--- src/rtl/my_demux_seq.sv ---
// Registered 1-to-7 demux / serial-to-parallel loader; the receiving end of my_mux.
// Manual writes steer din to the addressed output; auto-scan fills a..g in order.
module my_demux_seq #(
  parameter logic [6:0] RST_VAL      = 7'b0000000,
  parameter bit         CLR_ON_START = 1'b1
) (
  input  logic       clk,
  input  logic       rst,
  input  logic       din,
  input  logic [2:0] addr,
  input  logic       wr_en,
  input  logic       start,
  output logic       a,
  output logic       b,
  output logic       c,
  output logic       d,
  output logic       e,
  output logic       f,
  output logic       g,
  output logic       busy,
  output logic       done,
  output logic       err
);

  typedef enum logic {IDLE, SCAN} state_t;

  state_t     state, state_nxt;
  logic [2:0] cnt, cnt_nxt;
  logic [6:0] q, q_nxt;
  logic       done_nxt, err_nxt;

  always_ff @(posedge clk or posedge rst) begin
    if (rst) begin
      state <= IDLE;
      cnt   <= 3'd0;
      q     <= RST_VAL;
      done  <= 1'b0;
      err   <= 1'b0;
    end else begin
      state <= state_nxt;
      cnt   <= cnt_nxt;
      q     <= q_nxt;
      done  <= done_nxt;
      err   <= err_nxt;
    end
  end

  always_comb begin
    state_nxt = state;
    cnt_nxt   = cnt;
    q_nxt     = q;
    done_nxt  = 1'b0;
    err_nxt   = 1'b0;
    case (state)
      IDLE: begin
        if (start) begin
          // start wins over a same-cycle wr_en; that write is silently dropped
          state_nxt = SCAN;
          cnt_nxt   = 3'd0;
          if (CLR_ON_START) q_nxt = RST_VAL;
        end else if (wr_en) begin
          if (addr == 3'd7) err_nxt = 1'b1;
          for (int i = 0; i < 7; i++)
            if (addr == 3'(i)) q_nxt[i] = din;
        end
      end
      SCAN: begin
        for (int i = 0; i < 7; i++)
          if (cnt == 3'(i)) q_nxt[i] = din;
        if (cnt == 3'd6) begin
          state_nxt = IDLE;
          cnt_nxt   = 3'd0;
          done_nxt  = 1'b1;
        end else begin
          cnt_nxt = cnt + 3'd1;
        end
      end
      default: state_nxt = IDLE;
    endcase
  end

  assign {g, f, e, d, c, b, a} = q;
  assign busy = (state == SCAN);

endmodule

--- config.mk ---
export PLATFORM = ihp-sg13g2
export DESIGN_NAME = my_demux_seq
export DESIGN_NICKNAME = d
export VERILOG_FILES = /design/src/rtl/my_demux_seq.sv
export SDC_FILE = /design/constraint.sdc
export NUM_CORES = 1
export LEC_CHECK = 0
export ABC_AREA = 1
export BUFFER_PORTS_ARGS = -buffer_cell sg13g2_buf_2
export CORE_UTILIZATION = 33
export CTS_BUF_LIST = sg13g2_buf_4
export DETAILED_ROUTE_END_ITERATION = 10
export MAX_ROUTING_LAYER = Metal4
export PLACE_DENSITY_LB_ADDON = 0.1
export SLEW_MARGIN = 20
export SYNTH_ARGS = -nofsm -noshare
export SYNTH_HDL_FRONTEND = slang
export SYNTH_SLANG_ARGS = --single-unit
export TNS_END_PERCENT = 10
--- constraint.sdc ---
create_clock -name clk -period 0.88 [get_ports clk]
set_input_delay 0.044 -clock clk [delete_from_list [all_inputs] [get_ports clk]]
set_output_delay 0.044 -clock clk [all_outputs]
set_load 0.01 [all_outputs]
==> metrics.cfg, run 1 <==
[outcome]
status=completed

[cells_and_area]
drive_gt1_share_pct=24.37
final_common_cell=nand2_1
n_antenna_cell=0
nNetsFinal=128
instances_no_fill=119
mostFrequentLayoutCells=nand2_1 (25), buf_2 (19), nor2_1 (12), dfrbpq_1 (12), nand3_1 (10)
area_growth_pct=18.42
stdcell_area_um2=1528
postLayoutCoreUtil_pct=40.79

[place]
placed_cell_area_um2=1473
dp.cells=115
port_buffers=17
place.gp.congestion=0.5711
hpwlAfterDp_um=2045

[synth]
synth-seq-cells=13
synth_cell_type_count=15
synth_xor_area_share_pct=0
syn_area_um2=1290
synth_nets=101
syn_avg_cell_area_um2=13.87
ys_warn_count=1
synthMuxAreaShare_pct=0
syn_inst=93
synth-seq-area-share_pct=49.37
synth_comb_area_leader=simple AND/OR/NAND/NOR gates
synth-simple-area-share_pct=35.02
synth_compound_area_share_pct=9.423

[clock_tree]
cts_tree=built
htreeDepth=1
numCtsBuffers=3
clk_pin_slew_ns=0.04
clock-sinks=13
cts_buffer_depth=2
clk-insertion-delay-late_ns=0.17
cts-root-buf=buf_4
holdBufCountCts=0

[setup_path]
critical-path-slowest-cell=dfrbpq_1
r2r_slack_ns=0.08
crit_path_end_kind=flop
r2r-start=busy$_DFF_PP0_
critPathRequiredTime_ns=0.94
critPathLaunchType=flop
crit_top_cell=nand2_1
crit_fanout=6
r2r_cells=6
crit_chain=nor2_2 > buf_2 > o21ai_1 > nand2_1 > nand2_1 > nand2_1
cp_data_arrival_time_ns=0.86
path_class=flop to flop
critPathMaxStageDelay_ns=0.20
r2r_end=q[5]$_DFFE_PP0P_

[power_and_ir_drop]
leakage_nw=144.2
p_switching_mw=0.6856
switching_share_pct=30.04
internal_power_mw=1.597
power_frac_comb_pct=34.4
peakVddDrop_uv=8490
seqPwrFrac_pct=54.5
pwr-share-clk_pct=11.0
p_per_area_nw_per_um2=1494

[min_path]
min_from=addr[1]
worstHoldPathType=primary input to flop
min_path_cells=3
worstHoldEndpoint=err$_DFF_PP0_

[routing]
vias=665
drt-wirelength-per-cell_um=20.77
via_per_inst=5.588
dr.pass1.iters=4
drtAntennaViolNets=0
drt_iter0_drc=33
drc=0
drt-total-wl_um=2472

[sta]
holdWs_ns=0.08245
finalHoldViolCount=0
layout_worst_path_cycle_share_pct=91.35
slew_viol_final=0
worst_clock_skew_ns=0.004038
rsz0062_at_grt=true
worst_pin_slew_ns=0.2576
timing.slew.headroom_pct=89.73
fin_crit_ns=0.8039
fmax_mhz=1244
setup_viol=0
drv_fanout=0

[grt]
grt_start_max_net_pins=9
grt_usage_pct=5.458
grt_first_pass_wirelength_um=3924
grt-ovfl-total=0
grt_pass1_vias=668
antenna_found_initial=0

[floorplan]
taps=0
die_width_um=97.53
die_h_um=97.53
core_um2=3745
rows=16
die-area_um2=9511
io_pins=18
initial_core_util_pct=34.45

[flow_run]
maxCapViolCount=0

timing repair:
item                       4_1_cts  5_1_grt
setup endpoints to repair        0        4
setup buffers                    0        0
gates resized for setup          0        3
how the worst max path moves through the flow:
stage	from	end
after floorplan	busy$_DFF_PP0_	q[1]$_DFFE_PP0P_
after global placement	busy$_DFF_PP0_	q[5]$_DFFE_PP0P_
after detailed placement	busy$_DFF_PP0_	q[5]$_DFFE_PP0P_
after CTS	busy$_DFF_PP0_	q[5]$_DFFE_PP0P_
after global routing	busy$_DFF_PP0_	q[5]$_DFFE_PP0P_
final	busy$_DFF_PP0_	q[5]$_DFFE_PP0P_
stage by stage:
step	setup slack, ns	setup TNS (ns)	power (mW)
5_1_grt	-0.006077	-0.006077	2.452
3_3_place_gp	0.05954	0	2.045
6_report	0.07615	0	2.282
4_1_cts	0.03025	0	2.303
2_1_floorplan	0.04194	0	1.779
3_5_place_dp	0.04776	0	2.049
cell usage after synthesis (all sizes together):
master | count | area, µm²
inv | 10 | 56.25
nand2 | 26 | 192.3
o21ai | 8 | 72.58
nor2b | 1 | 9.072
nor2 | 14 | 108.9
nor3 | 2 | 18.14
nand3 | 10 | 90.72
dfrbpq | 13 | 636.9
buf | 1 | 23.59
a21oi | 4 | 36.29
nand4 | 3 | 32.66
a21o | 1 | 12.70
cell type report:
cell class	instances	area [µm²]
fill	246	2217
inverter	10	58.06
multi-input combinational	69	573.4
timing repair buffer	23	208.7
sequential	13	638.7
clock buffer	3	43.55
clock inverter	1	5.443
metal layers:
| layer | global-route usage (%) | routed length (µm) |
|---|---|---|
| Metal5 | - | 0 |
| Metal4 | 0 | 42 |
| Metal3 | 6.638 | 1197 |
| Metal2 | 9.317 | 1233 |
power groups by stage:
stage                     clock network (mW)  logic, mW  registers [mW]
after floorplan                            0      0.512            1.27
after global placement                     0      0.795            1.25
after detailed placement                   0      0.796            1.25
after CTS                              0.263      0.799            1.24
after global routing                   0.282      0.903            1.27
final                                  0.251      0.786            1.24
kinds of logic (layout without fill, tap and decap cells):
group	count (synthesis)	after routing
compound gates	13	13
buf+inv	11	37
simple gates	56	56
flops	13	13
worst max-delay path: cells and delay by family (launching register included):
family,cells,cell delay (ns)
buf+inv,1,0.13
compound gates,1,0.08
flops,1,0.20
simple gates,4,0.27
flip-flops by register name, summed over array words and instances (netlist names):
register and cells:
cnt 3, q 7, busy 1, err 1, done 1
No activity file was read; power rests on OpenSTA's default activity.
==> inputs of run 2 (changes only) <==
REMOVE_ABC_BUFFERS = 1   (was default)
==> metrics.cfg, run 2 (synthesis gave the netlist of run 1 again) <==
[power_and_ir_drop]
power_frac_comb_pct=35.4
seqPwrFrac_pct=53.6
total_power_mw=2.340
internal_power_mw=1.624
leakage_nw=138.4
pwr-share-clk_pct=11.0
p_per_area_nw_per_um2=1479
switching_share_pct=30.56
p_switching_mw=0.7151
peakVddDrop_uv=5007

[grt]
grt_first_pass_wirelength_um=4204
grt_pass1_vias=736
antenna_found_initial=0
grt_usage_pct=5.774
grt-ovfl-total=0
grt_start_max_net_pins=9

[setup_path]
path_class=flop to flop
critPathRequiredTime_ns=0.94
r2r_slack_ns=0.07
r2r_cells=8
critPathLaunchType=flop
startpoint=busy$_DFF_PP0_
crit_fanout=5
cp_data_arrival_time_ns=0.87
r2r_end=q[1]$_DFFE_PP0P_
crit_path_end_kind=flop
crit_path_end=q[1]$_DFFE_PP0P_
r2r-start=busy$_DFF_PP0_

[floorplan]
rows=16
io_pins=18
core_um2=3745
die-area_um2=9511
taps=0
initial_core_util_pct=34.45
die_h_um=97.53
die_width_um=97.53

[outcome]
status=completed

[routing]
drt-total-wl_um=2530
drt-wirelength-per-cell_um=20.57
drtAntennaViolNets=0
dr.pass1.iters=4
via_per_inst=5.764
vias=709
wl_metal2_um=1251
drt_iter0_drc=42
drc=0
wl_metal4_um=18
metal3_length_um=1260

[sta]
fmax_mhz=1234
finalHoldViolCount=0
layout_setup_ws_ns=0.06977
drv_fanout=0
slew_viol_final=0
worst_pin_slew_ns=0.2658
setup_viol=0
layout_worst_path_cycle_share_pct=92.07
worst_clock_skew_ns=0.003178
timing.slew.headroom_pct=89.40
fin_crit_ns=0.8102

[cells_and_area]
multi_input_area_um2=587.9
drive_gt1_share_pct=27.64
regMostFlops=q
instances_no_fill=123
mostFrequentLayoutCells=nand2_1 (22), buf_2 (19), nor2_1 (11), dfrbpq_1 (11), nand3_1 (10)
final_common_cell=nand2_1
nFillCells=259
largestRegisters=q: 7 flops, cnt: 3 flops
regArea_um2=640.5
area_growth_pct=22.64
stdcell_area_um2=1582
largest_register_ffs=7
n_antenna_cell=0
nNetsFinal=132

[clock_tree]
clock-sinks=13
numCtsBuffers=3
cts_tree=built
clk-insertion-delay-late_ns=0.17
cts_buffer_depth=2
holdBufCountCts=0
htreeDepth=1
cts-root-buf=buf_4
clk_pin_slew_ns=0.05

[place]
placed_cell_area_um2=1468
place.gp.congestion=0.5700
pre_cts_slack_ns=0.03922
hpwlAfterDp_um=2047
port_buffers=17
dp.cells=115

[flow_run]
maxCapViolCount=0

[min_path]
worstHoldPathType=primary input to flop

-- run 2: what timing repair did --
item / 4_1_cts / 5_1_grt
resized for setup: 0 / 7
setup buffers: 0 / 4
hold endpoints to repair: 0 / 0
setup endpoints to repair: 0 / 6
-- run 2: stage by stage --
stage,setup TNS [ns],utilization (%),hold WS [ns]
global route,-0.009389,42.25,0.07257
finish,0,42.25,0.07014
floorplan,0,-,0.1454
global placement,0,39.20,0.2596
detailed placement,0,39.20,0.2570
CTS,0,40.50,0.06699
-- run 2: power by group through the flow --
stage / registers, mW / clock network, mW / logic, mW
finish: 1.25 / 0.256 / 0.829
global route: 1.28 / 0.288 / 0.966
CTS: 1.25 / 0.269 / 0.793
detailed placement: 1.25 / 0 / 0.794
global placement: 1.25 / 0 / 0.787
floorplan: 1.28 / 0 / 0.464
-- run 2: layout make-up --
class / instances / area share [%]
clock buffer: 3 / 2.752
clock inverter: 1 / 0.3440
inverter: 10 / 3.670
multi-input combinational: 69 / 37.16
sequential: 13 / 40.48
timing repair buffer: 27 / 15.60
-- run 2: how the worst min path moves through the flow --
stage | startpoint | end | slack [ns] | cells after the start
after global routing | wr_en | err$_DFF_PP0_ | 0.07 | 3
after detailed placement | addr[1] | err$_DFF_PP0_ | 0.26 | 3
after CTS | addr[1] | err$_DFF_PP0_ | 0.07 | 3
final | addr[1] | err$_DFF_PP0_ | 0.07 | 3
after floorplan | addr[0] | err$_DFF_PP0_ | 0.15 | 2
after global placement | wr_en | err$_DFF_PP0_ | 0.26 | 3
-- run 2: per-layer routing --
metal	vias up	part of all wire, %	GRT usage, %
Metal4	0	0.71	0
Metal3	6	50	7.146
Metal5	-	0	-
Metal1	375	-	-
Metal2	328	49	9.688
-- run 2: worst max-delay path: stages, from the launching register on --
cell and delay, ns:
dfrbpq_2 0.20, nor2_2 0.10, buf_8 0.10, buf_1 0.07, nand2_2 0.05, nand2_2 0.04
nor2_2 0.05, nor2_2 0.05, nor2_1 0.03
==> inputs of run 3 (changes only) <==
ABC_AREA = default   (was 1)
GPL_TIMING_DRIVEN = 0   (was default)
==> metrics.cfg, run 3 <==
[sta]
finalHoldViolCount=0
setup_viol=0
fmax_mhz=1167
layout_setup_ws_ns=0.02346
worst_clock_skew_ns=0.003526
worst_pin_slew_ns=0.2367
layout_worst_path_cycle_share_pct=97.33
timing.slew.headroom_pct=90.56
fin_crit_ns=0.8565
rsz0062_at_grt=true
drv_fanout=0
slew_viol_final=0

[setup_path]
cp_data_arrival_time_ns=0.92
crit_path_end_kind=flop
r2r-start=cnt[2]$_DFFE_PP0P_
critPathRequiredTime_ns=0.95
crit_fanout=8
startpoint=cnt[2]$_DFFE_PP0P_
critPathLaunchType=flop
path_class=flop to flop

[floorplan]
taps=0
die_width_um=101.6
io_pins=18
rows=17
die-area_um2=10320
die_h_um=101.6
core_um2=4257
initial_core_util_pct=34.36

[synth]
synth_cell_type_count=23
yosys.area.top_type=dfrbpq_1
synth_top_cells_by_count=dfrbpq_1 (13), o21ai_1 (12), mux2_1 (8)
ys_warn_count=1
syn_avg_cell_area_um2=16.43
syn_inst=89
synth_top_area_share_pct=43.55
synth_most_common_cell=dfrbpq_1
synth_area_leaders=dfrbpq_1 (44%), mux2_1 (9.9%), o21ai_1 (7.4%)
syn_area_um2=1462
synth-seq-cells=13
synth-seq-area-share_pct=43.55
synthFlopType=dfrbpq_1

[grt]
use_metal4_pct=0
top_usage_layer=Metal2
grt-ovfl-total=0
grt_first_pass_wirelength_um=4708
grt_pass1_vias=739
use_metal2_pct=10.90
grt_start_max_net_pins=9
grt_usage_pct=5.793
antenna_found_initial=0
metal3_usage_pct=6.297

[place]
hpwlAfterDp_um=2102
pre_cts_slack_ns=-0.1775
place.gp.congestion=0.5596
port_buffers=17

[clock_tree]
clock-sinks=13
numCtsBuffers=3
clk-insertion-delay-late_ns=0.18
htreeDepth=1
clk_pin_slew_ns=0.05
cts-root-buf=buf_4
cts_tree=built
cts_buffer_depth=2

[cells_and_area]
final_common_cell=buf_2
nNetsFinal=129
regMostFlops=q
n_antenna_cell=0
largestRegisters=q: 7 flops, cnt: 3 flops
mostFrequentLayoutCells=buf_2 (20), o21ai_1 (12), dfrbpq_1 (10), mux2_1 (8), buf_1 (8)
largest_register_ffs=7
drive_gt1_share_pct=33.33
area_growth_pct=21.09

[routing]
vias=680
drt_iter0_drc=36
drt-wirelength-per-cell_um=23.93
via_per_inst=5.667
drtAntennaViolNets=0
dr.pass1.iters=4
drc=0
drt-total-wl_um=2871

[power_and_ir_drop]
peakVddDrop_uv=7120
leakage_nw=162.1
total_power_mw=2.508
p_per_area_nw_per_um2=1416

[min_path]
worstHoldPathType=primary input to flop
min_from=addr[2]

[outcome]
status=completed

[flow_run]
maxCapViolCount=0

run 3: changes by cell type after synthesis, moves of 4 or more:
cell      previous run  this run
a21o_1               1         6
and2_1               0         4
mux2_1               0         8
nand2_1             25         5
nand2b_1             0         4
nand3_1             10         3
nor2_1              12         4
nor3_1               2         6
o21ai_1              8        12
run 3: logic make-up after synthesis:
group	share of synthesized area [%]
and+or+nand+nor	26.18
muxes	9.926
DFF	43.55
buffers and inverters	7.072
AOI/OAI and AO/OA	13.28
run 3: cell type report:
type | instances | area [µm²]
clock inverter | 1 | 5.443
inverter | 6 | 32.66
sequential | 13 | 642.3
clock buffer | 3 | 43.55
multi-input combinational | 66 | 745.7
timing repair buffer | 31 | 301.2
fill | 283 | 2486
run 3: timing repair:
item	in CTS	in global routing
hold buffers	0	0
pin swaps	1	0
setup buffers	2	6
gates resized for setup	11	4
endpoints found under the setup margin	12	4
run 3: worst paths after layout:
kind / end / cells past startpoint / slack [ns]
worst min-delay path: err$_DFF_PP0_ / 3 / 0.05
min in group asynchronous: done$_DFF_PP0_ / 3 / 0.26
worst max register to register: q[2]$_DFFE_PP0P_ / 5 / 0.02
worst min register to register: q[3]$_DFFE_PP0P_ / 2 / 0.31
max in group asynchronous: busy$_DFF_PP0_ / 3 / 0.51
worst max-delay path: q[2]$_DFFE_PP0P_ / 5 / 0.02
run 3: metrics by stage:
stage,hold WS [ns],cells,util (%),cell area [µm²],TNS [ns]
final,0.05194,120,41.60,1771,0
after CTS,0.04907,114,40.03,1704,0
after global placement,0.2333,102,36.32,1546,-0.1034
after global routing,0.04980,120,41.60,1771,-0.008417
after floorplan,0.1404,85,-,1392,0
after detailed placement,0.2364,109,37.51,1597,-0.9063
run 3: critical path: stages, from the launching register on:
cell,delay (ns)
dfrbpq_2,0.20
buf_8,0.08
nand2b_2,0.12
nor2_2,0.06
mux2_1,0.16
a21o_1,0.12
run 3: report_power, final:
part	internal, mW	switching (mW)
logic	0.556	0.449
clock network	0.129	0.133
registers	1.12	0.117
run 3: per-layer routing:
metal | vias up | wire length [µm]
Metal5 | - | 0
Metal4 | 0 | 11
Metal3 | 6 | 1142
Metal2 | 296 | 1717
Metal1 | 378 | -
